<file path="src/rtl/fsm_transition_tracer_if.sv">
// Trace read port of fsm_transition_tracer: FWFT head record with a valid/ready handshake.
interface fsm_transition_tracer_if #(
  parameter int unsigned STATE_W = 4,
  parameter int unsigned TS_W    = 16
);
  logic               trace_valid;
  logic               trace_ready;
  logic [STATE_W-1:0] trace_from;
  logic [STATE_W-1:0] trace_to;
  logic [TS_W-1:0]    trace_dwell;

  modport master (
    output trace_valid,
    output trace_from,
    output trace_to,
    output trace_dwell,
    input  trace_ready
  );

  modport slave (
    input  trace_valid,
    input  trace_from,
    input  trace_to,
    input  trace_dwell,
    output trace_ready
  );
endinterface

</file>
<file path="src/rtl/fsm_transition_tracer.sv">
// Samples an FSM state register, queues {from, to, dwell} per transition in an FWFT FIFO and
// keeps sticky illegal/overflow status. Define FSM_TRACER_LOG_EN for simulation-only logging.
module fsm_transition_tracer #(
  parameter int unsigned STATE_W    = 4,
  parameter int unsigned NUM_STATES = 7,
  parameter int unsigned TS_W       = 16,
  parameter int unsigned DEPTH      = 8
) (
  input  logic                    aclk,
  input  logic                    aresetn,
  input  logic [STATE_W-1:0]      state_i,
  input  logic                    clear_i,
  fsm_transition_tracer_if.master trace,
  output logic                    illegal,
  output logic [STATE_W-1:0]      illegal_state,
  output logic                    overflow,
  output logic [7:0]              drop_cnt
);

  localparam int unsigned AW      = (DEPTH > 1) ? $clog2(DEPTH) : 1;
  localparam logic [AW:0] FullCnt = (AW + 1)'(DEPTH);

  logic [STATE_W-1:0] prev_q, prev_d;
  logic [TS_W-1:0]    cnt_q, cnt_d;
  logic [AW-1:0]      wr_ptr_q, wr_ptr_d;
  logic [AW-1:0]      rd_ptr_q, rd_ptr_d;
  logic [AW:0]        count_q, count_d;
  logic               illegal_q, illegal_d;
  logic [STATE_W-1:0] ill_state_q, ill_state_d;
  logic               overflow_q, overflow_d;
  logic [7:0]         drop_q, drop_d;

  logic [STATE_W-1:0] mem_from  [DEPTH];
  logic [STATE_W-1:0] mem_to    [DEPTH];
  logic [TS_W-1:0]    mem_dwell [DEPTH];

  logic transition, ill_sample, empty, full, pop, push_ok, drop;

  assign transition = (state_i != prev_q);
  assign ill_sample = (32'(state_i) >= NUM_STATES);
  assign empty      = (count_q == '0);
  assign full       = (count_q == FullCnt);
  assign pop        = !empty && trace.trace_ready;
  // A full FIFO still accepts a record when the head leaves in the same cycle.
  assign push_ok    = transition && (!full || pop);
  assign drop       = transition && full && !pop;

  always_comb begin
    prev_d      = prev_q;
    cnt_d       = cnt_q;
    wr_ptr_d    = wr_ptr_q;
    rd_ptr_d    = rd_ptr_q;
    count_d     = count_q;
    illegal_d   = illegal_q;
    ill_state_d = ill_state_q;
    overflow_d  = overflow_q;
    drop_d      = drop_q;

    if (transition) begin
      prev_d = state_i;
      cnt_d  = TS_W'(1);
    end else if (cnt_q != '1) begin
      cnt_d = cnt_q + TS_W'(1);
    end

    if (push_ok) begin
      wr_ptr_d = wr_ptr_q + AW'(1);
    end
    if (pop) begin
      rd_ptr_d = rd_ptr_q + AW'(1);
    end
    unique case ({push_ok, pop})
      2'b10:   count_d = count_q + (AW + 1)'(1);
      2'b01:   count_d = count_q - (AW + 1)'(1);
      default: count_d = count_q;
    endcase

    // Clear first so an event sampled in the same cycle wins.
    if (clear_i) begin
      illegal_d   = 1'b0;
      ill_state_d = '0;
      overflow_d  = 1'b0;
      drop_d      = '0;
    end

    if (ill_sample) begin
      illegal_d = 1'b1;
      if (!illegal_q || clear_i) begin
        ill_state_d = state_i;
      end
    end

    if (drop) begin
      overflow_d = 1'b1;
      if (drop_d != 8'hff) begin
        drop_d = drop_d + 8'd1;
      end
    end
  end

  always_ff @(posedge aclk or negedge aresetn) begin
    if (!aresetn) begin
      prev_q      <= '0;
      cnt_q       <= '0;
      wr_ptr_q    <= '0;
      rd_ptr_q    <= '0;
      count_q     <= '0;
      illegal_q   <= 1'b0;
      ill_state_q <= '0;
      overflow_q  <= 1'b0;
      drop_q      <= '0;
    end else begin
      prev_q      <= prev_d;
      cnt_q       <= cnt_d;
      wr_ptr_q    <= wr_ptr_d;
      rd_ptr_q    <= rd_ptr_d;
      count_q     <= count_d;
      illegal_q   <= illegal_d;
      ill_state_q <= ill_state_d;
      overflow_q  <= overflow_d;
      drop_q      <= drop_d;
    end
  end

  always_ff @(posedge aclk) begin
    if (push_ok) begin
      mem_from[wr_ptr_q]  <= prev_q;
      mem_to[wr_ptr_q]    <= state_i;
      mem_dwell[wr_ptr_q] <= cnt_q;
    end
  end

  assign trace.trace_valid = !empty;
  assign trace.trace_from  = empty ? '0 : mem_from[rd_ptr_q];
  assign trace.trace_to    = empty ? '0 : mem_to[rd_ptr_q];
  assign trace.trace_dwell = empty ? '0 : mem_dwell[rd_ptr_q];

  assign illegal       = illegal_q;
  assign illegal_state = ill_state_q;
  assign overflow      = overflow_q;
  assign drop_cnt      = drop_q;

`ifdef FSM_TRACER_LOG_EN
  svlogger logger = new("FsmTracer");

  always @(posedge aclk) begin
    if (aresetn) begin
      if (push_ok) begin
        logger.info($sformatf("record from=%0d to=%0d dwell=%0d", prev_q, state_i, cnt_q));
      end
      if (ill_sample && (!illegal_q || clear_i)) begin
        logger.error($sformatf("illegal state %0d sampled", state_i));
      end
      if (drop) begin
        logger.warning($sformatf("record dropped from=%0d to=%0d", prev_q, state_i));
      end
    end
  end
`endif

endmodule

</file>
<file path="src/flat_wrapper.sv">
// flat-port wrapper written by rule: the top's interface ports become plain ports
module fsm_transition_tracer_flat 
#(
  parameter int unsigned STATE_W    = 4,
  parameter int unsigned NUM_STATES = 7,
  parameter int unsigned TS_W       = 16,
  parameter int unsigned DEPTH      = 8
)
  (aclk, aresetn, state_i, clear_i, illegal, illegal_state, overflow, drop_cnt, trace_trace_valid, trace_trace_from, trace_trace_to, trace_trace_dwell, trace_trace_ready);
  fsm_transition_tracer_if #(.STATE_W(STATE_W), .TS_W(TS_W)) trace_i ();
  input  logic aclk;
  input  logic aresetn;
  input  logic [STATE_W-1:0] state_i;
  input  logic clear_i;
  output logic illegal;
  output logic [STATE_W-1:0] illegal_state;
  output logic overflow;
  output logic [7:0] drop_cnt;
  output wire logic [$bits(trace_i.trace_valid)-1:0] trace_trace_valid;
  output wire logic [$bits(trace_i.trace_from)-1:0] trace_trace_from;
  output wire logic [$bits(trace_i.trace_to)-1:0] trace_trace_to;
  output wire logic [$bits(trace_i.trace_dwell)-1:0] trace_trace_dwell;
  input wire logic [$bits(trace_i.trace_ready)-1:0] trace_trace_ready;
  assign trace_trace_valid = trace_i.trace_valid;
  assign trace_trace_from = trace_i.trace_from;
  assign trace_trace_to = trace_i.trace_to;
  assign trace_trace_dwell = trace_i.trace_dwell;
  assign trace_i.trace_ready = trace_trace_ready;
  fsm_transition_tracer #(.STATE_W(STATE_W), .NUM_STATES(NUM_STATES), .TS_W(TS_W), .DEPTH(DEPTH)) u_core (.aclk(aclk), .aresetn(aresetn), .state_i(state_i), .clear_i(clear_i), .trace(trace_i), .illegal(illegal), .illegal_state(illegal_state), .overflow(overflow), .drop_cnt(drop_cnt));
endmodule
</file>
<file path="config.mk">
export PLATFORM = asap7
export DESIGN_NAME = fsm_transition_tracer_flat
export DESIGN_NICKNAME = d
export VERILOG_FILES = /design/src/rtl/fsm_transition_tracer_if.sv /design/src/rtl/fsm_transition_tracer.sv /design/src/flat_wrapper.sv
export SDC_FILE = /design/constraint.sdc
export NUM_CORES = 1
export LEC_CHECK = 0
export BUFFER_PORTS_ARGS = -buffer_cell BUFx2_ASAP7_75t_R
export CELL_PAD_IN_SITES_DETAIL_PLACEMENT = 0
export CELL_PAD_IN_SITES_GLOBAL_PLACEMENT = 1
export CORE_AREA = 1 1 18 24.9
export CORNER = TC
export CTS_BUF_LIST = BUFx4_ASAP7_75t_R BUFx8_ASAP7_75t_R
export DETAILED_ROUTE_END_ITERATION = 7
export DIE_AREA = 0 0 19 25.9
export PLACE_DENSITY = 0.77
export SLEW_MARGIN = 40
export SYNTH_ARGS = -nofsm -noshare
export SYNTH_HDL_FRONTEND = slang
export SYNTH_SLANG_ARGS = --single-unit
</file>
<file path="constraint.sdc">
# times in ps, capacitances in fF
create_clock -name aclk -period 486 [get_ports aclk]
set_clock_uncertainty 10 [all_clocks]
set_input_delay 48.6 -clock aclk [delete_from_list [all_inputs] [get_ports aclk]]
set_output_delay 48.6 -clock aclk [all_outputs]
set_load 1 [all_outputs]
</file>
### Word-level counts from Yosys, hierarchy flattened

Memory sizes are Yosys's and may differ from the RTL's.
Cells that the tools add are included.

* bits in registers: 44
* RAM bits: 192
* bits of input ports: 8
* output and inout bits: 39
* logic and storage cells: 57
* memories: 3

Memory list
* u_core.mem_dwell: depth 8, bits a word 16, read ports 1, clocked after memory_dff 0, write ports 1, line fsm_transition_tracer.sv:35 `logic [TS_W-1:0] mem_dwell [DEPTH];`
* u_core.mem_from: depth 8, bits a word 4, read ports 1, clocked after memory_dff 0, write ports 1, line fsm_transition_tracer.sv:33 `logic [STATE_W-1:0] mem_from [DEPTH];`
* u_core.mem_to: depth 8, bits a word 4, read ports 1, clocked after memory_dff 0, write ports 1, line fsm_transition_tracer.sv:34 `logic [STATE_W-1:0] mem_to [DEPTH];`

* add/sub/neg operators: 6
* $lt $le $gt $ge: 1
* equal/unequal tests: 6
* muxes and demuxes: 17
* reductions and logical operators: 15

Operators by type and width (count)
* $mux W16: 3
* $mux W8: 3
* $mux W4: 5
* $add A16 B1 Y16 const B: 1
* $ne A16 B16 Y1 const B: 1
* $add A8 B1 Y8 const B: 1
* $ne A8 B8 Y1 const B: 1
* $pmux W4 S2: 1
* $reduce_bool A2 Y1: 4
* $add A3 B1 Y3 const B: 2
* $mux W1: 5
* $add A4 B1 Y4 const B: 1
* $eq A4 B4 Y1 const B: 1
* $ge A4 B3 Y1 const B: 1
* $logic_and A1 B1 Y1: 4
* $logic_not A1 Y1: 4
* $logic_not A4 Y1: 1
* $ne A4 B4 Y1: 1
* $sub A4 B1 Y4 const B: 1
* $eq A2 B1 Y1 const B: 1
* $eq A2 B2 Y1 const B: 1
* $logic_or A1 B1 Y1: 2

### Longest topological paths before layout

* depth after elaboration: 7
* depth in mapped cells: 10
* gate-level depth less buffers: 7

### Worst setup path after synthesis

No wires, ideal clock.

* path type: register to register
* start point: register u_core.prev_q[2]
* end point: register u_core.count_q[2]
* setup time: 18.9 ps
* arrival time: 297.3 ps
* required time: 457.1 ps
* slack: 159.8 ps
* cell stages (with the launch flop): 11
* buffers on the path: 3
* path through: DFFASRHQNx1 > BUFx6f > XNOR2x1 > OR4x1 > BUFx6f > BUFx6f > NOR2x2 > FAx1 > AND4x1 > AO31x2 > XNOR2x2

* cells in the longest elaborated chain, start to end: 4
* elaborated cells between the ends (all ways): 6
* classes of those cells: eq/ne: 3; mux: 1; reduce/logical: 2

Ends and longest elaborated chain
* start, declared: line fsm_transition_tracer.sv:23 `logic [STATE_W-1:0] prev_q, prev_d;`
* start signal, assigned: line fsm_transition_tracer.sv:113 `prev_q <= prev_d;`
* $ne A4 B4 Y1 (*): line fsm_transition_tracer.sv:39 `assign transition = (state_i != prev_q);`
* $logic_and A1 B1 Y1 (*): line fsm_transition_tracer.sv:45 `assign push_ok = transition && (!full || pop);`
* $eq A2 B1 Y1 or $eq A2 B2 Y1 (tied branches): line fsm_transition_tracer.sv:72 `unique case ({push_ok, pop})`
* $pmux W4 S2 or $reduce_bool A2 Y1 (tied branches)
* end signal, assigned: line fsm_transition_tracer.sv:117 `count_q <= count_d;`
* end, declared: line fsm_transition_tracer.sv:27 `logic [AW:0] count_q, count_d;`

Mark *: on every way between the ends. The rest lies on a longest branch, timed or not.
A chain may end at the register's enable or synchronous reset.

### Worst setup path after layout

* start point: register u_core.rd_ptr_q[0]
* end point: output trace_trace_to[0]

* cells in the longest elaborated chain, start to end: 2

Ends and longest elaborated chain
* start, declared: line fsm_transition_tracer.sv:26 `logic [AW-1:0] rd_ptr_q, rd_ptr_d;`
* start signal, assigned: line fsm_transition_tracer.sv:116 `rd_ptr_q <= rd_ptr_d;`
* $mem_v2 Z8 W4
* $mux W4: line fsm_transition_tracer.sv:135 `assign trace.trace_to = empty ? '0 : mem_to[rd_ptr_q];`
* end, declared: line flat_wrapper.sv:21 `output wire logic [$bits(trace_i.trace_to)-1:0] trace_trace_to;`

Every way passes these cells.

==> flow_summary.yaml <==
detailed_routing:
  num_vias: 10900
  wire_per_inst_um: 2.15
  drt-pass1-iter-count: 3
  initialDrtViolationCount: 201
  drc_errors: 0
  wl_um: 3300
  avgViaCountPerCell: 7.07
  antenna_left: 0
critical_path:
  worstPathMaxFanout: 40
  critPathKind: "register to output port"
  worstPathRequired_ps: 427
  crit_family: "buffers and inverters"
  slowest_stage: "DFFASRHQNx1"
  crit_chain: "BUFx10 > BUFx16f > BUFx16f > NAND2x1 > OA211x2 > OR3x1 > OA211x2 > BUFx2"
  endpoint_kind: "output port"
  reg2reg_setup_slack_ps: 97
  reg2regPathDepth: 5
  crit_end: "trace_trace_to[0]"
  crit_path_max_incr_delay_ps: 76
  cp-startpoint: "u_core.rd_ptr_q[0]"
  worstPathArrival_ps: 406
  path_buf_inv: 4
  setup.worst_path.start_class: "register"
  cp_num_cells: 8
  r2r_end: "u_core.mem_dwell[7][10]"
  worstReg2RegStart: "u_core.count_q[2]"
placed_design:
  dpl_cell_area_um2: 174
  gp_congestion: 0.531
  post-place-ws_ps: 88.0
  dp_cells: 1464
  dp_hpwl_um: 2080
  io_buffers: 46
layout:
  final_common_cell: "DFFHQNx1"
  fin_area_um2: 184
  layout-drive-gt1-share: 0.345
  final_cell_mix: "DFFHQNx1 (192), NAND2x1 (187), INVx1 (130)"
  diodes: 0
  area_growth_pct: 7.61
  final_nets: 1350
  num-fill-cells: 2031
  fin_cells: 1536
timing:
  grt_setup_unrepaired: "false"
  relSlewSlack: 0.489
  slew_viol_final: 0
  fin_crit_sh: 0.956
  setup_slack_ps: 21.6
  worstMarginPinSlew_ps: 164
  min_period_ps: 464
  fin_tns_setup_ps: 0
  final-hold-violation-count: 0
  fmax_mhz: 2150
  finalSetupViolCount: 0
clocking:
  clock_sink_count: 236
  cts-buffers-inserted: 26
  clock_latency_ps: 83
  root_buffer: "BUFx8"
  cts.path.max_buffers: 3
  tritoncts: "built"
  clkTransAtPathRegs_ps: 16
  h-tree-depth: 1
die:
  io_pins: 47
  rows: 88
  dieArea_um2: 492
  start_util: 0.423
  die_h_um: 25.9
  coreArea_um2: 403
  fp.dieW_um: 19
synth:
  yosysTopAreaCellShare: 0.328
  synthCells: 1284
  synthTopCellsByArea: "DFFHQNx1 (33%), DFFASRHQNx1 (9.8%), NAND2x1 (9.6%)"
  synth-seq-cells: 236
  yosys.cell_types.count: 37
  ys_seq_area_frac: 0.426
  avgSynthCellArea_um2: 0.133
  yosysTopAreaCell: "DFFHQNx1"
  synth-simple-area-share: 0.249
  synthAdderAreaFrac: 0.00120
  yosysWarnings: 1
  postSynth.asyncResetShare: 0.186
  syn-cell-area_um2: 171
  synth_compound_area_frac: 0.210
  synth_ff_type: "DFFHQNx1"
  yosys.area_share.xor_xnor: 0.0212
  synth_comb_area_leader: "simple AND/OR/NAND/NOR gates"
flow_run:
  drv_cap: 0
grt:
  grt_pass1_vias: 9820
  grt_usage: 0.0803
  overflow: 0
  grt_pass1_wl_um: 5140
  grt_max_degree: 100
power:
  p_per_area_nw_per_um2: 17400
  max-vdd-ir-drop_mv: 3.56
  p_leak_uw: 0.151
  power_uw: 3200
hold_path:
  hold_class: "primary input to register"
run_status:
  status: "finished, final reports clean"
[worst min-delay path: stages]
cell and delay [ps]:
BUFx2 15, BUFx2 31, BUFx2 27
[cell type report]
cell class,instances,area (um^2),share of cell area
Timing Repair Buffer,100,9.10,0.0496
Tap cell,176,5.13,0.0280
Multi-Input combinational cell,804,82.1,0.447
Tie cell,44,1.92,0.0105
Clock inverter,3,0.175,0.000953
Clock buffer,44,6.90,0.0376
Inverter,129,5.64,0.0307
Sequential cell,236,72.7,0.396
[through the flow]
stage / util / hold WS [ps]
2_1_floorplan: - / 17.4
3_3_place_gp: 0.430 / 43.2
3_5_place_dp: 0.432 / 43.7
4_1_cts: 0.452 / 12.5
5_1_grt: 0.456 / 12.7
6_report: 0.456 / 15.2
[synth_stat cells, drive strengths merged, types with 12 or more instances]
library cell,number
DFFHQN,192
OR3,57
OR4,12
BUF,114
NOR2,28
AO21,47
OA211,100
AND2,104
OA21,86
DFFASRHQN,44
INV,129
AND3,37
XNOR2,14
NAND2,188
AOI21,82
[repair_timing]
item	CTS	global route
hold endpoints to repair	45	0
hold buffers	15	0
setup endpoints to repair	0	4
setup buffers	0	5
resized for setup	0	1
[worst min path at each step]
stage / start / end / slack, ps / cells past startpoint
finish: state_i[0] / u_core.prev_q[0] / 15 / 3
CTS: state_i[2] / u_core.prev_q[2] / 12 / 3
detailed placement: u_core.mem_from[4][0] / u_core.mem_from[4][0] / 44 / 1
floorplan: aresetn / u_core.cnt_q[0] / 17 / 0
global route: aresetn / u_core.drop_cnt[6] / 13 / 5
global placement: u_core.mem_dwell[6][3] / u_core.mem_dwell[6][3] / 43 / 1
[where the power goes]
part	switching, uW	internal, uW	leakage, uW
Combinational	716	805	0.0912
Clock	199	270	0.00935
Sequential	162	1040	0.0509
[layer usage]
layer / GRT usage / wire length [um]
M3: 0.176 / 1720
M5: 0.0159 / 66
M7: 0 / 0
M6: 0 / 0
M2: 0.183 / 1320
M4: 0.0129 / 192
[kinds of logic after synthesis]
logic type / count (synthesis)
and+or+nand+nor: 454
xor gates and xnor gates: 22
other: 1
AOI/OAI and AO/OA: 327
adders and majority gates: 1
DFF: 236
buffers and inverters: 243
[sequential cells by signal, indices dropped and copies added (netlist names)]
| name | cells |
|---|---|
| u_core.illegal_state | 4 |
| u_core.rd_ptr_q | 3 |
| u_core.overflow | 1 |
| u_core.mem_dwell | 128 |
| u_core.mem_to | 32 |
| u_core.wr_ptr_q | 3 |
| u_core.cnt_q | 16 |
| u_core.count_q | 4 |
| u_core.mem_from | 32 |
| u_core.drop_cnt | 8 |
| u_core.illegal | 1 |
| u_core.prev_q | 4 |
No activity file was read; power rests on OpenSTA's default activity.
